$ cat config.mk
export PLATFORM = ihp-sg13g2
export DESIGN_NAME = xor_pipe_unit
export DESIGN_NICKNAME = d
export VERILOG_FILES = /design/src/rtl/xor_pipe_pkg.sv /design/src/rtl/xor_pipe_stage.sv /design/src/rtl/xor_pipe_unit.sv
export SDC_FILE = /design/constraint.sdc
export NUM_CORES = 1
export LEC_CHECK = 0
export ABC_CLOCK_PERIOD_IN_PS = 3300
export BUFFER_PORTS_ARGS = -buffer_cell sg13g2_buf_4
export CAP_MARGIN = 20
export CORE_MARGIN = 24
export CORE_UTILIZATION = 56
export DETAILED_ROUTE_END_ITERATION = 8
export PLACE_DENSITY_LB_ADDON = 0.2
export SLEW_MARGIN = 20
export SYNTH_ARGS = -nofsm -noshare
export SYNTH_HDL_FRONTEND = slang
export SYNTH_SLANG_ARGS = --single-unit
$ cat constraint.sdc
create_clock -name clk -period 3.3 [get_ports clk]
set_input_delay 0.99 -clock clk [delete_from_list [all_inputs] [get_ports clk]]
set_output_delay 0.99 -clock clk [all_outputs]
set_load 0.005 [all_outputs]
$ cat src/rtl/xor_pipe_pkg.sv
// xor_pipe_pkg
//   Shared definitions for the xor_pipe_unit block.
//   mode_e : 2-bit operation select carried on in_mode.
//     MODE_XOR  (00) : r = a ^ b
//     MODE_XNOR (01) : r = ~(a ^ b)
//     MODE_ACC  (10) : r = acc ^ a ^ b, acc <= r
//     MODE_CLR  (11) : r = acc,         acc <= 0
package xor_pipe_pkg;

   localparam int unsigned MODE_W = 2;

   typedef enum logic [MODE_W-1:0] {
      MODE_XOR  = 2'b00,
      MODE_XNOR = 2'b01,
      MODE_ACC  = 2'b10,
      MODE_CLR  = 2'b11
   } mode_e;

endpackage

$ cat src/rtl/xor_pipe_stage.sv
// xor_pipe_stage
//   One register stage of the xor_pipe_unit result pipeline.
//   Ports:
//     clk, rst_n   : clock, asynchronous active-low clear.
//     shift        : stage enable; when low the stage holds.
//     load_valid   : valid bit entering the stage.
//     load_data    : WIDTH-bit result entering the stage.
//     load_parity  : parity of load_data entering the stage.
//     valid/data/parity : registered stage contents.
module xor_pipe_stage
   import xor_pipe_pkg::*;
#(
   parameter int unsigned WIDTH = 8
) (
   input  logic             clk,
   input  logic             rst_n,
   input  logic             shift,
   input  logic             load_valid,
   input  logic [WIDTH-1:0] load_data,
   input  logic             load_parity,
   output logic             valid,
   output logic [WIDTH-1:0] data,
   output logic             parity
);

   // A bubble only clears the valid bit; the payload keeps its last value.
   always_ff @(posedge clk or negedge rst_n) begin
      if (!rst_n) begin
         valid  <= 1'b0;
         data   <= '0;
         parity <= 1'b0;
      end else if (shift) begin
         valid <= load_valid;
         if (load_valid) begin
            data   <= load_data;
            parity <= load_parity;
         end
      end
   end

endmodule

$ cat src/rtl/xor_pipe_unit.sv
// xor_pipe_unit
//   Pipelined bitwise XOR / XNOR / accumulate / read-and-clear unit with
//   valid/ready handshakes on both sides and a STAGES-deep result pipe.
//   Ports:
//     clk, rst_n  : clock (rising edge), asynchronous active-low reset.
//     in_valid    : operand beat present.
//     in_ready    : unit can accept a beat this cycle.
//     in_a, in_b  : WIDTH-bit operands.
//     in_mode     : 00 XOR, 01 XNOR, 10 ACC, 11 CLR.
//     out_valid   : result beat present.
//     out_ready   : consumer accepts the beat.
//     out_data    : WIDTH-bit result.
//     out_parity  : XOR-reduction of out_data, registered with it.
//     acc_value   : current accumulator register.
module xor_pipe_unit
   import xor_pipe_pkg::*;
#(
   parameter int unsigned WIDTH  = 8,
   parameter int unsigned STAGES = 2
) (
   input  logic             clk,
   input  logic             rst_n,
   input  logic             in_valid,
   output logic             in_ready,
   input  logic [WIDTH-1:0] in_a,
   input  logic [WIDTH-1:0] in_b,
   input  logic [1:0]       in_mode,
   output logic             out_valid,
   input  logic             out_ready,
   output logic [WIDTH-1:0] out_data,
   output logic             out_parity,
   output logic [WIDTH-1:0] acc_value
);

   // Index 0 is the stage-0 load; index i+1 is the output of stage i.
   logic [STAGES:0]            pipe_valid;
   logic [STAGES:0][WIDTH-1:0] pipe_data;
   logic [STAGES:0]            pipe_parity;

   logic             advance;
   logic             accept;
   logic [WIDTH-1:0] result;
   logic [WIDTH-1:0] acc;
   logic [WIDTH-1:0] acc_next;

   // The whole pipe moves or the whole pipe freezes; no bubble collapsing.
   assign advance  = !pipe_valid[STAGES] || out_ready;
   assign in_ready = advance;
   assign accept   = in_valid && advance;

   always_comb begin
      result   = '0;
      acc_next = acc;
      case (mode_e'(in_mode))
         MODE_XOR:  result = in_a ^ in_b;
         MODE_XNOR: result = ~(in_a ^ in_b);
         MODE_ACC: begin
            result   = acc ^ in_a ^ in_b;
            acc_next = result;
         end
         MODE_CLR: begin
            result   = acc;
            acc_next = '0;
         end
         default: ;
      endcase
   end

   // accept already implies advance, so a stall also holds the accumulator.
   always_ff @(posedge clk or negedge rst_n) begin
      if (!rst_n) begin
         acc <= '0;
      end else if (accept) begin
         acc <= acc_next;
      end
   end

   assign pipe_valid[0]  = accept;
   assign pipe_data[0]   = result;
   assign pipe_parity[0] = ^result;

   for (genvar i = 0; i < STAGES; i++) begin : g_stage
      xor_pipe_stage #(
         .WIDTH (WIDTH)
      ) u_stage (
         .clk         (clk),
         .rst_n       (rst_n),
         .shift       (advance),
         .load_valid  (pipe_valid[i]),
         .load_data   (pipe_data[i]),
         .load_parity (pipe_parity[i]),
         .valid       (pipe_valid[i+1]),
         .data        (pipe_data[i+1]),
         .parity      (pipe_parity[i+1])
      );
   end

   assign out_valid  = pipe_valid[STAGES];
   assign out_data   = pipe_data[STAGES];
   assign out_parity = pipe_parity[STAGES];
   assign acc_value  = acc;

endmodule

== Yosys cells after proc, flatten, opt, wreduce, memory -nomap -nowiden ==
Cells that the tools add are included.
Operators by class
  mux-type cells: 2
  equal/unequal tests: 3
  reduce and logical (&&, ||, !) cells: 9
  bitwise gates (word level): 4
Operators by type and width (number)
  $pmux W8 S4: 1
  $xor A8 B8 Y8: 3
  $pmux W8 S2: 1
  $not A8 Y8: 1
  $reduce_xor A8 Y1: 1
  $reduce_and A2 Y1: 3
  $eq A2 B2 Y1 const B: 2
  $eq A2 B1 Y1 const B: 1
  $logic_not A2 Y1: 1
  $reduce_bool A2 Y1: 1
  $logic_and A1 B1 Y1: 1
  $logic_not A1 Y1: 1
  $logic_or A1 B1 Y1: 1
Storage, ports and cells
  register bits: 28
  logic and storage cells: 25
  input bits: 22
  output and inout port bits: 19

== Logic depth before layout (Yosys ltp) ==
  depth in word-level cells: 4
  gate-level depth with buffers: 9

== Cells and area by module ==
Synthesis repeated with hierarchy kept, for this count alone.
Unflattened totals
  cells, all modules: 160
  area total of the unflattened synthesis: 2930.3 µm²
By module, submodules not included
  xor_pipe_unit: instances 1, area each 1525.9 µm², cells an instance 114, sequential area each 391.9 µm²
  xor_pipe_stage: instances 2, area each 702.2 µm², cells an instance 23, sequential area each 489.9 µm²

== Worst setup path before layout ==
No wires, ideal clock.
  path kind: input to output
  from: in out_ready
  to: out in_ready
  slack: 1185 ps
  cell stages on the path: 1
  arrival time: 1125 ps
  buffers on the path: 0
  data required time: 2310 ps
  cells stage by stage: nand2b_1
On the way
  longest elaborated chain between the ends: 1
Ends and longest elaborated chain
  start: declaration: line xor_pipe_unit.sv:29  | input logic out_ready,
  $logic_or A1 B1 Y1: line xor_pipe_unit.sv:47  | assign advance = !pipe_valid[STAGES] || out_ready;
  end: declaration: line xor_pipe_unit.sv:24  | output logic in_ready,
Every way passes these cells.

== Worst setup path in the final report ==
Same ends and word-level chain as after synthesis.

==> metrics.yaml <==
cts_made_buffers: 5
grt_max_degree: 9
num_rows: 18
clk_latency_ns: 0.19
finClkSkew_ns: 0.00372
die_height_um: 120
synth.area.top_cells: "dfrbpq_1 48%, o21ai_1 8.2%, xnor2_1 7.1%, mux2_1 6.9%, nand2_1 5.5%"
grt_pass1_wl_um: 8290
ys_ff_latch: 28
yosys_warnings: 1
critical-path-top-delay-family: "buffers and inverters"
crit_buf_inv: 2
synth_top_area_share: 0.476
drv_fanout: 0
port_buffers: 40
cts_setup_buffers: 0
cp_common_cell: "buf_4"
synthXorXnorAreaFrac: 0.111
final_core_util: 0.719
cts-htree-levels: 2
path_class: "input pin to output port"
dpl_cell_area_um2: 3430
startpoint_type: "input pin"
slowest_delay_ns: 0.15
core_um2: 4870
synth_comb_area_leader: "compound AO/OA/AOI/OAI gates"
whs_ns: 0.287
dieArea_um2: 14300
ir_drop_mv: 1.79
status: "finished, final reports clean"
vias: 1251
syn_to_final_growth_pct: 21.4
final_common_cell: "buf_4"
grt_antenna_before_repair: 0
synth_compound_area_frac: 0.166
syn_avg_cell_area_um2: 17.4
synth_nets: 188
synthMuxAreaShare: 0.0693
setup_tns_ns: 0
gr-usage-metal2: 0.139
worstHoldStart: "g_stage[0].u_stage.data[4]"
via_per_inst: 5.82
crit_path_start: "out_ready"
setup_violations: 0
cts_root_buffer: "buf_4"
place.detailed.hpwl_um: 4170
maxSlewViolCount: 0
gp_congestion: 0.507
yosysUniqueCellTypes: 20
rsz0062_at_grt: "false"
cap_violations: 0
grt_busiest_layer: "Metal2"
cts.sinks: 28
endpoint_kind: "output port"
drt-total-wl_um: 4970
tapCellCount: 0
fmax_ghz: 0.434
synthCells: 166
worst_path_max_delay_cell: "nand2b_1"
fin_area_um2: 3500
worstReg2RegStart: "g_stage[1].u_stage.valid"
hold_violations: 0
slew_headroom: 0.909
synth-simple-area-share: 0.128
metal3_usage: 0.0762
firstDrtPassIters: 4
worstPathArrival_ns: 1.32
path_cells: "buf_4 > nand2b_1 > buf_4"
start_util: 0.592
clockBufferDepth: 2
ctsHoldBuffers: 0
power.density_nw_per_um2: 328
diodes: 0
critPathMaxFanout: 6
yosysSeqAreaShare: 0.476
grt_overflow: 0
io_pins: 41
yosys.area.top_type: "dfrbpq_1"
drt_iter0_drc: 65
cts_tree: "built"
ant_nets: 0
gr-usage-metal4: 0
hp-class: "register to register"
p_leak_nw: 112
grt_pass1_vias: 1313
syn-cell-area_um2: 2880
route.detailed.drc: 0
final_net_count: 239
wl_per_cell_um: 23.1
cts.clk_slew.worst_paths_ns: 0.05
drive_above_1_share: 0.228
die_w_um: 120
fin_crit_ns: 2.31
cts_resized: 0
cp_data_required_time_ns: 2.31
layout_common_cells: "45 x buf_4, 28 x dfrbpq_1, 26 x o21ai_1, 22 x nand2_1"
finalCritPeriodShare: 0.699
tightestPinTransition_ns: 0.229
grt_use_total: 0.0519
[synth_stat cells, drive strengths merged]
master and number:
dfrbpq 28, xor2 8, xnor2 14, a21o 1, nor3 7, nand2 26, nand2b 3, nand3 1
inv 1, o21ai 26, buf 10, a21oi 14, nor2 8, nor2b 1, mux2 11, a221oi 7
[final timing paths]
| path | endpoint | slack [ns] | cells past startpoint |
|---|---|---|---|
| min in group asynchronous | acc_value[3] | 1.00 | 1 |
| worst max-delay path | in_ready | 0.99 | 3 |
| worst min-delay path | g_stage[0].u_stage.data[4] | 0.29 | 2 |
| max in group asynchronous | g_stage[1].u_stage.data[5] | 2.01 | 2 |
| worst max register to register | acc_value[4] | 2.14 | 7 |
| worst min register to register | g_stage[0].u_stage.data[4] | 0.29 | 2 |
[metal layers]
| metal | vias to the layer above | wire [um] |
|---|---|---|
| Metal1 | 701 | - |
| Metal2 | 542 | 2860 |
| Metal3 | 8 | 2080 |
| Metal4 | 0 | 39 |
| Metal5 | - | 0 |
[flip-flops by register name, summed over array words and instances, names as in the netlist]
signal,flops
acc_value,8
g_stage.u_stage.data,16
g_stage.u_stage.parity,2
g_stage.u_stage.valid,2
[worst register-to-register path: stages, from the launching register on]
cell and delay, ns:
dfrbpq_1 0.19, nand2b_1 0.10, nand3_1 0.15, buf_1 0.19
buf_1 0.16, nor3_1 0.12, a21oi_1 0.05, o21ai_1 0.08
[area by class of cell]
cell class                 count  area (um^2)
inverter                       1         5.44
fill                         218         1370
timing repair buffer          54          682
sequential                    28         1370
multi-input combinational    127         1370
clock buffer                   5         72.6
[cells by family after synthesis]
family	after synthesis
compound gates	48
simple gates	46
flops	28
xor+xnor	22
mux	11
buf+inv	11
[through the flow]
| step | cells | setup slack, ns | total power [mW] |
|---|---|---|---|
| after floorplan | 166 | 1.19 | 0.861 |
| after global placement | 210 | 1.00 | 1.02 |
| final | 215 | 0.995 | 1.15 |
| after detailed placement | 210 | 0.959 | 1.04 |
| after CTS | 215 | 0.988 | 1.16 |
| after global routing | 215 | 0.968 | 1.22 |
[power breakdown]
group	internal (mW)	switching [mW]
clock network	0.0561	0.0675
logic	0.197	0.127
registers	0.630	0.0688
total	0.884	0.263
No activity file was read; power rests on OpenSTA's default activity.
